--- src/rtl/control_sequencer_pkg.sv ---
// Shared definitions for the accumulator-CPU control sequencer.
// Holds the stage encoding, opcode values, and the control-word bit masks.
// The CPU datapath muxes use the same control-word bit map.
// Control word bits:
//   j0 co1 ce2 oi3 bi4 su5 eo6 ao7 ai8 ii9 io10 ro11 ri12 mi13 hlt14
package control_sequencer_pkg;

    localparam int unsigned OPCODE_W = 4;
    localparam int unsigned CTRL_W   = 15;
    localparam int unsigned STAGE_W  = 3;

    typedef enum logic [STAGE_W-1:0] {
        ST_INIT = 3'd0,
        ST_T1   = 3'd1,
        ST_T2   = 3'd2,
        ST_T3   = 3'd3,
        ST_T4   = 3'd4,
        ST_T5   = 3'd5
    } stage_t;

    localparam logic [OPCODE_W-1:0] OP_NOP = 4'b0000;
    localparam logic [OPCODE_W-1:0] OP_LDA = 4'b0001;
    localparam logic [OPCODE_W-1:0] OP_ADD = 4'b0010;
    localparam logic [OPCODE_W-1:0] OP_SUB = 4'b0011;
    localparam logic [OPCODE_W-1:0] OP_STA = 4'b0100;
    localparam logic [OPCODE_W-1:0] OP_LDI = 4'b0101;
    localparam logic [OPCODE_W-1:0] OP_JMP = 4'b0110;
    localparam logic [OPCODE_W-1:0] OP_JC  = 4'b0111;
    localparam logic [OPCODE_W-1:0] OP_JZ  = 4'b1000;
    localparam logic [OPCODE_W-1:0] OP_OUT = 4'b1110;
    localparam logic [OPCODE_W-1:0] OP_HLT = 4'b1111;

    localparam logic [CTRL_W-1:0] CB_J   = 15'h0001;
    localparam logic [CTRL_W-1:0] CB_CO  = 15'h0002;
    localparam logic [CTRL_W-1:0] CB_CE  = 15'h0004;
    localparam logic [CTRL_W-1:0] CB_OI  = 15'h0008;
    localparam logic [CTRL_W-1:0] CB_BI  = 15'h0010;
    localparam logic [CTRL_W-1:0] CB_SU  = 15'h0020;
    localparam logic [CTRL_W-1:0] CB_EO  = 15'h0040;
    localparam logic [CTRL_W-1:0] CB_AO  = 15'h0080;
    localparam logic [CTRL_W-1:0] CB_AI  = 15'h0100;
    localparam logic [CTRL_W-1:0] CB_II  = 15'h0200;
    localparam logic [CTRL_W-1:0] CB_IO  = 15'h0400;
    localparam logic [CTRL_W-1:0] CB_RO  = 15'h0800;
    localparam logic [CTRL_W-1:0] CB_RI  = 15'h1000;
    localparam logic [CTRL_W-1:0] CB_MI  = 15'h2000;
    localparam logic [CTRL_W-1:0] CB_HLT = 15'h4000;

    // ALU result written back to A: the stage after which C/Z are latched
    localparam logic [CTRL_W-1:0] CB_FLAG_LOAD = CB_EO | CB_AI;

endpackage

--- src/rtl/control_sequencer_rom.sv ---
// Microcode ROM: combinational map from the stage being entered, the opcode
// in effect for that stage, and the latched flags to the control word to be
// registered for that stage plus a flag marking the instruction's last stage.
// Ports:
//   stage   in  stage about to be entered
//   op      in  opcode governing that stage
//   c, z    in  latched carry / zero flags
//   ctrl    out control word for that stage
//   last    out 1 if that stage ends the instruction
module control_sequencer_rom
    import control_sequencer_pkg::*;
(
    input  stage_t              stage,
    input  logic [OPCODE_W-1:0] op,
    input  logic                c,
    input  logic                z,
    output logic [CTRL_W-1:0]   ctrl,
    output logic                last
);

    always_comb begin
        ctrl = '0;
        last = 1'b0;
        case (stage)
            ST_T1: ctrl = CB_MI | CB_CO;
            ST_T2: ctrl = CB_RO | CB_II | CB_CE;
            ST_T3: begin
                case (op)
                    OP_LDA, OP_ADD, OP_SUB, OP_STA: ctrl = CB_IO | CB_MI;
                    OP_LDI: begin ctrl = CB_IO | CB_AI; last = 1'b1; end
                    OP_JMP: begin ctrl = CB_IO | CB_J;  last = 1'b1; end
                    OP_OUT: begin ctrl = CB_AO | CB_OI; last = 1'b1; end
                    OP_JC: begin
                        ctrl = c ? (CB_IO | CB_J) : '0;
                        last = 1'b1;
                    end
                    OP_JZ: begin
                        ctrl = z ? (CB_IO | CB_J) : '0;
                        last = 1'b1;
                    end
                    OP_HLT: ctrl = CB_HLT;
                    default: last = 1'b1;
                endcase
            end
            ST_T4: begin
                case (op)
                    OP_LDA:         begin ctrl = CB_RO | CB_AI; last = 1'b1; end
                    OP_ADD, OP_SUB: ctrl = CB_RO | CB_BI;
                    OP_STA:         begin ctrl = CB_RI | CB_AO; last = 1'b1; end
                    default:        last = 1'b1;
                endcase
            end
            ST_T5: begin
                last = 1'b1;
                case (op)
                    OP_ADD:  ctrl = CB_EO | CB_AI;
                    OP_SUB:  ctrl = CB_EO | CB_AI | CB_SU;
                    default: ctrl = '0;
                endcase
            end
            default: ctrl = '0;
        endcase
    end

endmodule

--- src/rtl/control_sequencer.sv ---
// Microcoded control unit for the 8-bit accumulator CPU.
// Steps INIT,T1..T5, decodes the opcode through the microcode ROM and drives
// the registered control word. Also keeps the latched ALU flags, run/step
// gating and the sticky halt. All state changes on the falling clock edge.
// Ports:
//   clk         system clock (state updates on negedge)
//   rst         asynchronous active-high reset
//   run         free-run enable
//   step        level-sampled single-step request when run=0
//   opcode      IR[7:4]
//   carry_in    ALU carry out
//   zero_in     ALU result is zero
//   ctrl        registered control word
//   stage       current stage (INIT=0, T1..T5=1..5)
//   halted      sticky halt status
//   instr_done  high during the last stage of each instruction
module control_sequencer
    import control_sequencer_pkg::*;
#(
    parameter int unsigned OPCODE_WIDTH = 4,
    parameter int unsigned CTRL_WIDTH   = 15,
    parameter int unsigned STAGE_WIDTH  = 3
) (
    input  logic                    clk,
    input  logic                    rst,
    input  logic                    run,
    input  logic                    step,
    input  logic [OPCODE_WIDTH-1:0] opcode,
    input  logic                    carry_in,
    input  logic                    zero_in,
    output logic [CTRL_WIDTH-1:0]   ctrl,
    output logic [STAGE_WIDTH-1:0]  stage,
    output logic                    halted,
    output logic                    instr_done
);

    stage_t              stage_q, stage_d, target;
    logic [CTRL_W-1:0]   ctrl_q, ctrl_d, rom_ctrl;
    logic                done_q, done_d, rom_last;
    logic                c_q, c_d, z_q, z_d;
    logic                halted_q, halted_d;
    logic [OPCODE_W-1:0] op_q, op_d, rom_op;
    logic                advance;

    assign advance = (run | step) & ~halted_q;

    // Stage that the next advance would enter.
    always_comb begin
        target = ST_T1;
        case (stage_q)
            ST_INIT: target = ST_T1;
            ST_T1:   target = ST_T2;
            ST_T2:   target = ST_T3;
            ST_T3:   target = done_q ? ST_T1 : ST_T4;
            ST_T4:   target = done_q ? ST_T1 : ST_T5;
            ST_T5:   target = ST_T1;
            default: target = ST_T1;
        endcase
    end

    // The opcode is captured at the edge entering T3, so that stage must
    // decode the live input rather than the not-yet-loaded op register.
    assign rom_op = (target == ST_T3) ? opcode : op_q;

    control_sequencer_rom u_rom (
        .stage (target),
        .op    (rom_op),
        .c     (c_q),
        .z     (z_q),
        .ctrl  (rom_ctrl),
        .last  (rom_last)
    );

    always_comb begin
        stage_d  = stage_q;
        ctrl_d   = ctrl_q;
        done_d   = done_q;
        c_d      = c_q;
        z_d      = z_q;
        halted_d = halted_q;
        op_d     = op_q;
        if (advance) begin
            if ((ctrl_q & CB_HLT) != '0) begin
                // Freeze in the HLT stage with its control word still asserted.
                halted_d = 1'b1;
            end else begin
                stage_d = target;
                ctrl_d  = rom_ctrl;
                done_d  = rom_last;
                if (target == ST_T3) begin
                    op_d = opcode;
                end
                if ((ctrl_q & CB_FLAG_LOAD) == CB_FLAG_LOAD) begin
                    c_d = carry_in;
                    z_d = zero_in;
                end
            end
        end
    end

    always_ff @(negedge clk or posedge rst) begin
        if (rst) begin
            stage_q  <= ST_INIT;
            ctrl_q   <= '0;
            done_q   <= 1'b0;
            c_q      <= 1'b0;
            z_q      <= 1'b0;
            halted_q <= 1'b0;
            op_q     <= '0;
        end else begin
            stage_q  <= stage_d;
            ctrl_q   <= ctrl_d;
            done_q   <= done_d;
            c_q      <= c_d;
            z_q      <= z_d;
            halted_q <= halted_d;
            op_q     <= op_d;
        end
    end

    assign ctrl       = ctrl_q;
    assign stage      = stage_q;
    assign halted     = halted_q;
    assign instr_done = done_q;

endmodule

--- config.mk ---
export PLATFORM = ihp-sg13g2
export DESIGN_NAME = control_sequencer
export DESIGN_NICKNAME = d
export VERILOG_FILES = /design/src/rtl/control_sequencer_pkg.sv /design/src/rtl/control_sequencer_rom.sv /design/src/rtl/control_sequencer.sv
export SDC_FILE = /design/constraint.sdc
export NUM_CORES = 1
export LEC_CHECK = 0
export ABC_AREA = 1
export BUFFER_PORTS_ARGS = -buffer_cell sg13g2_buf_2
export CORE_AREA = 20 20 89 92
export CTS_CLUSTER_DIAMETER = 80
export DETAILED_ROUTE_END_ITERATION = 8
export DIE_AREA = 0 0 109 112
export GPL_ROUTABILITY_DRIVEN = 0
export GPL_TIMING_DRIVEN = 0
export PLACE_DENSITY = 0.78
export SLEW_MARGIN = 20
export SYNTH_ARGS = -nofsm -noshare
export SYNTH_HDL_FRONTEND = slang
export SYNTH_SLANG_ARGS = --single-unit
--- constraint.sdc ---
create_clock -name clk -period 1.2 [get_ports clk]
set_input_delay 0.24 -clock clk [delete_from_list [all_inputs] [get_ports clk]]
set_output_delay 0.24 -clock clk [all_outputs]
set_load 0.02 [all_outputs]
==> impl_metrics.tcl, run 1 <==
set metrics [dict create \
    numCtsBuffers 5 \
    cts.hold.buffers_added 0 \
    yosysWarnings 1 \
    path_cells "buf_16, o21ai_1, nor2_2, buf_2, inv_4, buf_16, a21o_1, o21ai_1, o21ai_1" \
    finalClockSkew_ns 0.0390 \
    syn_to_final_growth_pct 70.9 \
    post_dp_cell_area_sq_um 2800 \
    slew_viol_final 0 \
    io_buffers 29 \
    tap_cells 0 \
    crit_path_start_kind "input port" \
    rows 18 \
    mappedNetlistArea_sq_um 2470 \
    worstSkewPairLatency_ns 0.28 \
    ys_types 24 \
    worst_ep_required_time_ns 0.75 \
    hold_path.class "flop to flop" \
    hpwlAfterDp_um 3970 \
    die-area_sq_um 12200 \
    design_area_sq_um 4220 \
    vias 1840 \
    worstSetupPathType "input port to flop" \
    clock_sinks 25 \
    arrival_ns 1.06 \
    grt_overflow 0 \
    syn_area_per_cell_sq_um 14.4 \
    grt_pass1_wl_um 10700 \
    place_inst 209 \
    cts_root_buf "buf_2" \
    yosysSeqAreaShare 0.496 \
    max_slew.worst_pin.slew_ns 0.300 \
    fin_setup_tns_ns -8.61 \
    critPathMaxFanout 8 \
    wl_metal2_um 4190 \
    h-tree-depth 2 \
    io_pins 30 \
    p_leak_nw 84.7 \
    wl_metal4_um 1210 \
    die_x_um 109 \
    routedWlPerCell_um 29.0 \
    wl_metal3_um 3040 \
    power_per_cell_area_nw_per_um2 390 \
    antennaDiodeCount 0 \
    die_y_um 112 \
    violations "negative setup slack" \
    grt_max_degree 9 \
    holdWs_ns 0.293 \
    fin_ws_ns -0.316 \
    grt_usage 0.0810 \
    first_global_vias 1560 \
    drv_fanout 0 \
    start_util 0.529 \
    critPathMaxStageDelay_ns 0.15 \
    dr.max_layer_used "Metal5" \
    timing.slew.headroom 0.880 \
    drive_above_1_share 0.474 \
    antenna_found_initial 0 \
    first_iter_violations 213 \
    fp.coreArea_sq_um 4670 \
    crit_slowest_cell "nor2_2" \
    ys_ff_latch 25 \
    synthCells 172 \
    cts_tree "done" \
    final-instance-count-excl-fill 293 \
    cp_common_cell "o21ai_1" \
    drtAntennaViolNets 0 \
    drt-total-wl_um 8500 \
    num-nets-final 302 \
    mostFrequentLayoutCells "inv_1, buf_1, buf_8" \
    max-clock-path-buffers 2 \
    drtPass1Iterations 4 \
    irDropWorstVdd_mv 5.21 \
    endpoint_kind "flop" \
    setup_violations 45 \
    grt_setup_unrepaired "yes" \
    hold_viol 0 \
    drv_cap 0 \
    synth_nets 182 \
    mostFrequentLayoutCell "inv_1" \
    status "complete, but fails checks" \
    via_per_inst 6.28 \
    clk_pin_slew_ns 0.06 \
    drc_errors 0 \
]
layout make-up:
type | count | area, sq um
inverters | 23 | 154
multi-input cells | 119 | 1180
repair buffers | 90 | 1370
plain buffers | 3 | 61.7
clock inverters | 28 | 152
flip-flops and latches | 25 | 1260
clock buffers | 5 | 45.4
fillers | 110 | 446
report_power, final:
part | switching (mW) | internal [mW]
clock network | 0.368 | 0.157
logic | 0.0200 | 0.0344
registers | 0 | 1.07
total | 0.388 | 1.26
state kept, by name, indices dropped and copies added (netlist names):
name	flops
ctrl	14
op_q	4
stage	3
c_q	1
halted	1
instr_done	1
z_q	1
kinds of logic after synthesis:
family,synth area share
buf+inv,0.0756
flops,0.496
mux,0.00734
simple gates,0.325
compound gates,0.0969
critical path, delay by kind of cell:
family | cells | cell delay (ns)
compound gates | 4 | 0.36
buf+inv | 4 | 0.30
simple gates | 1 | 0.15
layer usage:
layer,track usage,up-vias
Metal1,-,803
Metal2,0.237,867
Metal3,0.0996,162
Metal4,0.00976,8
Metal5,0,-
cells in the mapped netlist (all sizes together):
library cell	count	share of area
a21o	1	0.0051
a21oi	11	0.043
a22oi	2	0.0088
buf	4	0.015
dfrbpq	25	0.50
inv	24	0.060
mux2	1	0.0073
nand2	48	0.16
nand2b	1	0.0037
nand3	11	0.040
nand3b	1	0.0051
nor2	24	0.082
nor2b	4	0.015
nor3	3	0.014
nor4	1	0.0044
o21ai	11	0.040
metrics by stage:
step / total power, mW / util / setup slack (ns)
final: 1.65 / 0.904 / -0.316
after global routing: 1.70 / 0.904 / -0.337
after CTS: 1.57 / 0.825 / -0.224
after detailed placement: 1.20 / 0.599 / -0.632
after global placement: 1.20 / 0.587 / -0.480
after floorplan: 1.18 / - / -0.282
repair_timing:
| action | in CTS | in global routing |
|---|---|---|
| resized for setup | 85 | 33 |
| setup buffers | 38 | 21 |
| pin swaps | 18 | 14 |
| endpoints found under the setup margin | 52 | 44 |
final timing paths:
path | slack [ns] | from | endpoint | cells past startpoint
min in group asynchronous | 0.83 | rst | stage[2]$_DFFE_NP0P_ | 2
setup / recovery | -0.32 | run | ctrl[13]$_DFFE_NP0P_ | 9
hold reg to reg | 0.29 | c_q$_DFFE_NP0P_ | c_q$_DFFE_NP0P_ | 2
max in group asynchronous | 0.04 | rst | ctrl[10]$_DFFE_NP0P_ | 3
setup reg to reg | -0.25 | stage[1]$_DFFE_NP0P_ | ctrl[12]$_DFFE_NP0P_ | 9
hold / removal | 0.29 | c_q$_DFFE_NP0P_ | c_q$_DFFE_NP0P_ | 2
No activity file was read; power rests on OpenSTA's default activity.
==> run 2: changes to the inputs <==
--- a/config.mk
+++ b/config.mk
@@ -7,13 +7,14 @@
 export LEC_CHECK = 0
 export ABC_AREA = 1
 export BUFFER_PORTS_ARGS = -buffer_cell sg13g2_buf_2
-export CORE_AREA = 20 20 89 92
+export CORE_AREA = 35 35 104 107
 export CTS_CLUSTER_DIAMETER = 80
 export DETAILED_ROUTE_END_ITERATION = 8
-export DIE_AREA = 0 0 109 112
+export DIE_AREA = 0 0 139 142
 export GPL_ROUTABILITY_DRIVEN = 0
 export GPL_TIMING_DRIVEN = 0
 export PLACE_DENSITY = 0.78
+export SETUP_SLACK_MARGIN = 0.2
 export SLEW_MARGIN = 20
 export SYNTH_ARGS = -nofsm -noshare
 export SYNTH_HDL_FRONTEND = slang
==> impl_metrics.tcl, run 2 (synthesized netlist as in run 1, its figures left out) <==
set metrics [dict create \
    slew_viol_final 0 \
    mostFrequentLayoutCell "inv_1" \
    worst_ep_required_time_ns 0.73 \
    violations "negative setup slack" \
    antennaDiodeCount 0 \
    p_leak_nw 79.3 \
    grtUsagemetal4 0.0160 \
    h-tree-depth 2 \
    max-clock-path-buffers 2 \
    die_x_um 139 \
    die-area_sq_um 19700 \
    p_comb_frac 0.053 \
    utilization 0.948 \
    place_inst 209 \
    worstSkewPairLatency_ns 0.27 \
    grt_pass1_wl_um 11900 \
    fin_ws_ns -0.269 \
    drtPass1Iterations 4 \
    hp-start "c_q$_DFFE_NP0P_" \
    die_y_um 142 \
    hold_path.class "flop to flop" \
    drt-total-wl_um 10300 \
    crit_path_start_kind "input port" \
    power.switching_mw 0.403 \
    grt_setup_unrepaired "yes" \
    critPathMaxFanout 3 \
    fp.coreArea_sq_um 4670 \
    vias 1956 \
    setup_violations 45 \
    antenna_found_initial 0 \
    clk_pin_slew_ns 0.04 \
    holdWs_ns 0.323 \
    grt_overflow 0 \
    irDropWorstVdd_mv 5.36 \
    rows 18 \
    cts_tree "done" \
    hpwlAfterDp_um 4440 \
    grt_busiest_layer "Metal2" \
    r2r-start "stage[2]$_DFFE_NP0P_" \
    routedWlPerCell_um 34.5 \
    arrival_ns 1.00 \
    io_buffers 29 \
    endpoint_kind "flop" \
    largest_register_ff_count 14 \
    drive_above_1_share 0.483 \
    drv_cap 0 \
    internal-power_mw 1.29 \
    io_pins 30 \
    grtUsagemetal3 0.0701 \
    grt_usage 0.0549 \
    seq_power_share 0.633 \
    clkPwrFrac 0.314 \
    fillers 92 \
    drc_errors 0 \
    cts_root_buf "buf_2" \
    pre_cts_ws_ns -0.625 \
    tap_cells 0 \
    numCtsBuffers 5 \
    worstSetupPathType "input port to flop" \
    post_dp_cell_area_sq_um 2870 \
    timing.slew.headroom 0.873 \
    final-instance-count-excl-fill 300 \
    cts.hold.buffers_added 0 \
    first_iter_violations 206 \
    syn_to_final_growth_pct 79.1 \
    start_util 0.529 \
    drv_fanout 0 \
    power_per_cell_area_nw_per_um2 382 \
    finalClockSkew_ns 0.0326 \
    grt_max_degree 9 \
    hold_viol 0 \
    drtAntennaViolNets 0 \
    design_area_sq_um 4430 \
    status "complete, but fails checks" \
    clock_sinks 25 \
    mostFrequentLayoutCells "inv_1, buf_1, buf_8" \
    netSwitchingFraction 0.238 \
    via_per_inst 6.52 \
    max_slew.worst_pin.slew_ns 0.319 \
    use_metal2 0.144 \
    startpoint "opcode[2]" \
    first_global_vias 1622 \
    num-nets-final 309 \
]
[run 2: power by group through the flow]
| stage | combinational (mW) | sequential (mW) | clock (mW) |
|---|---|---|---|
| floorplan | 0.0121 | 1.08 | 0.0925 |
| global placement | 0.0279 | 1.08 | 0.0925 |
| detailed placement | 0.0322 | 1.08 | 0.0925 |
| CTS | 0.0735 | 1.07 | 0.447 |
| global route | 0.0916 | 1.07 | 0.589 |
| finish | 0.0899 | 1.07 | 0.531 |
[run 2: worst paths after layout]
| check | endpoint | slack, ns | depth (start not counted) |
|---|---|---|---|
| min in group asynchronous | ctrl[10]$_DFFE_NP0P_ | 0.90 | 4 |
| hold / removal | c_q$_DFFE_NP0P_ | 0.32 | 2 |
| setup / recovery | ctrl[7]$_DFFE_NP0P_ | -0.27 | 8 |
| setup reg to reg | instr_done$_DFFE_NP0P_ | -0.23 | 13 |
| hold reg to reg | c_q$_DFFE_NP0P_ | 0.32 | 2 |
| max in group asynchronous | stage[0]$_DFFE_NP0P_ | 0.17 | 5 |
[run 2: layer usage]
| layer | wire length, um | part of all wire |
|---|---|---|
| Metal2 | 4600 | 0.45 |
| Metal3 | 3640 | 0.35 |
| Metal4 | 2060 | 0.20 |
| Metal5 | 35 | 0.0034 |
[run 2: cell type report]
type                    count  area (sq um)  share of cell area
clock inverters            28           152              0.0344
repair buffers             96          1530               0.346
clock buffers               5          45.4              0.0103
inverters                  23           180              0.0406
plain buffers               4          70.8              0.0160
multi-input cells         119          1190               0.269
flip-flops and latches     25          1260               0.285
[run 2: what timing repair did]
action | CTS | global route
setup endpoints to repair | 70 | 52
setup buffers | 37 | 22
pin swaps | 27 | 22
gates resized for setup | 83 | 35
hold endpoints to repair | 0 | 0
[run 2: worst max-delay path: stages]
cell	delay, ns
buf_16	0.05
nand3_1	0.10
nand2_2	0.07
buf_2	0.10
nand2_1	0.09
nor2_2	0.09
nand3_1	0.17
nand3_1	0.08
[run 2: per-stage QoR]
stage	total power, mW	TNS [ns]
floorplan	1.19	-5.95
global placement	1.20	-10.53
global route	1.75	-9.82
finish	1.69	-8.60
detailed placement	1.21	-22.30
CTS	1.59	-6.16
==> run 3: changes to the inputs <==
--- a/config.mk
+++ b/config.mk
@@ -14,7 +14,6 @@
 export GPL_ROUTABILITY_DRIVEN = 0
 export GPL_TIMING_DRIVEN = 0
 export PLACE_DENSITY = 0.78
-export SETUP_SLACK_MARGIN = 0.2
 export SLEW_MARGIN = 20
 export SYNTH_ARGS = -nofsm -noshare
 export SYNTH_HDL_FRONTEND = slang
==> impl_metrics.tcl, run 3 (synthesized netlist as in run 1, its figures left out) <==
set metrics [dict create \
    io_buffers 29 \
    largest_register_ff_count 14 \
    clk_pin_slew_ns 0.03 \
    grt_setup_unrepaired "yes" \
    fillers 137 \
    place_inst 209 \
    cts_tree "done" \
    critPathMaxStageDelay_ns 0.20 \
    die_y_um 142 \
    max-clock-path-buffers 2 \
    grt_usage 0.0470 \
    drive_above_1_share 0.475 \
    numCtsBuffers 5 \
    first_global_vias 1468 \
    grt_pass1_wl_um 10400 \
    power_per_cell_area_nw_per_um2 402 \
    drc_errors 0 \
    die_x_um 139 \
    hold_end "c_q$_DFFE_NP0P_" \
    mostFrequentLayoutCell "inv_1" \
    h-tree-depth 2 \
    antenna_found_initial 0 \
    worstReg2RegEnd "instr_done$_DFFE_NP0P_" \
    clock_sinks 25 \
    max_slew.worst_pin.slew_ns 0.308 \
    hold_viol 0 \
    startpoint "ctrl[9]$_DFFE_NP0P_" \
    crit_slowest_cell "dfrbpq_2" \
    reg2reg_slack_ns -0.13 \
    drv_cap 0 \
    holdWs_ns 0.291 \
    worstSetupPathType "flop to output port" \
    fin_ws_ns -0.226 \
    violations "negative setup slack" \
    drtPass1Iterations 4 \
    critPathBufInv 2 \
    hpwlAfterDp_um 4410 \
    hold_path.class "flop to flop" \
    post_dp_cell_area_sq_um 2800 \
    timing.slew.headroom 0.877 \
    tap_cells 0 \
    cts_root_buf "buf_2" \
    fp.coreArea_sq_um 4670 \
    status "complete, but fails checks" \
    hp-start "c_q$_DFFE_NP0P_" \
    cp_top_family "flip-flops" \
    first_iter_violations 109 \
    die-area_sq_um 19700 \
    routedWlPerCell_um 26.3 \
    worstSkewPairLatency_ns 0.25 \
    fin_setup_tns_ns -6.79 \
    final-instance-count-excl-fill 280 \
    path_cells "buf_8, buf_8" \
    rr_worst_depth 12 \
    drtAntennaViolNets 0 \
    worst_ep_required_time_ns 0.96 \
    arrival_ns 1.19 \
    p_leak_nw 92.2 \
    design_area_sq_um 3970 \
    r2r-start "stage[2]$_DFFE_NP0P_" \
    syn_to_final_growth_pct 60.6 \
    cts.hold.buffers_added 0 \
    setup_violations 44 \
    grt_overflow 0 \
    rows 18 \
    hold_depth 2 \
    critPathMaxFanout 3 \
    finalClockSkew_ns 0.0215 \
    start_util 0.529 \
    num-nets-final 289 \
    io_pins 30 \
    via_per_inst 5.83 \
    drt-total-wl_um 7370 \
    mostFrequentLayoutCells "inv_1, buf_8, buf_1" \
    vias 1632 \
    cp_common_cell "buf_8" \
    endpoint_kind "output port" \
    grt_max_degree 9 \
    antennaDiodeCount 0 \
    slew_viol_final 0 \
    crit_path_start_kind "flop" \
    irDropWorstVdd_mv 4.25 \
    drv_fanout 0 \
]
-- run 3: metrics by stage --
| step | setup WS, ns | utilization | power, mW |
|---|---|---|---|
| 2_1_floorplan | -0.282 | - | 1.18 |
| 3_3_place_gp | -0.481 | 0.587 | 1.20 |
| 3_5_place_dp | -0.643 | 0.599 | 1.20 |
| 4_1_cts | -0.220 | 0.803 | 1.57 |
| 5_1_grt | -0.277 | 0.850 | 1.65 |
| 6_report | -0.226 | 0.850 | 1.59 |
-- run 3: layer usage --
metal / GRT usage / vias up / wire [um]
Metal5: 0 / - / 3
Metal3: 0.0621 / 152 / 2690
Metal1: - / 780 / -
Metal4: 0.00844 / 4 / 1090
Metal2: 0.126 / 696 / 3580
-- run 3: worst max path at each step --
| stage | cells after the start | slack (ns) | end |
|---|---|---|---|
| 3_5_place_dp | 7 | -0.64 | ctrl[5]$_DFFE_NP0P_ |
| 3_3_place_gp | 7 | -0.48 | ctrl[13]$_DFFE_NP0P_ |
| 5_1_grt | 2 | -0.28 | ctrl[9] |
| 4_1_cts | 2 | -0.22 | ctrl[9] |
| 6_report | 2 | -0.23 | ctrl[9] |
| 2_1_floorplan | 6 | -0.28 | ctrl[13]$_DFFE_NP0P_ |
-- run 3: area by class of cell --
cell class              count  area, sq um  share of cell area
plain buffers               3         47.2              0.0119
clock inverters            28          152              0.0384
flip-flops and latches     25         1260               0.317
clock buffers               5         45.4              0.0114
repair buffers             77         1140               0.287
inverters                  23          151              0.0379
multi-input cells         119         1170               0.296
-- run 3: tightest hold or removal path, stage by stage (launching register included) --
cell and delay (ns):
dfrbpq_1 0.17, inv_1 0.04, a21oi_1 0.05
-- run 3: timing repair --
| item | in CTS | in global routing |
|---|---|---|
| endpoints found under the setup margin | 52 | 44 |
| resized for setup | 76 | 32 |
| pin swaps | 15 | 14 |
| setup buffers | 34 | 8 |
| endpoints found under the hold margin | 0 | 0 |
-- run 3: power breakdown --
part	switching [mW]	internal (mW)
logic	0.0179	0.0269
clock network	0.323	0.156
registers	0	1.07
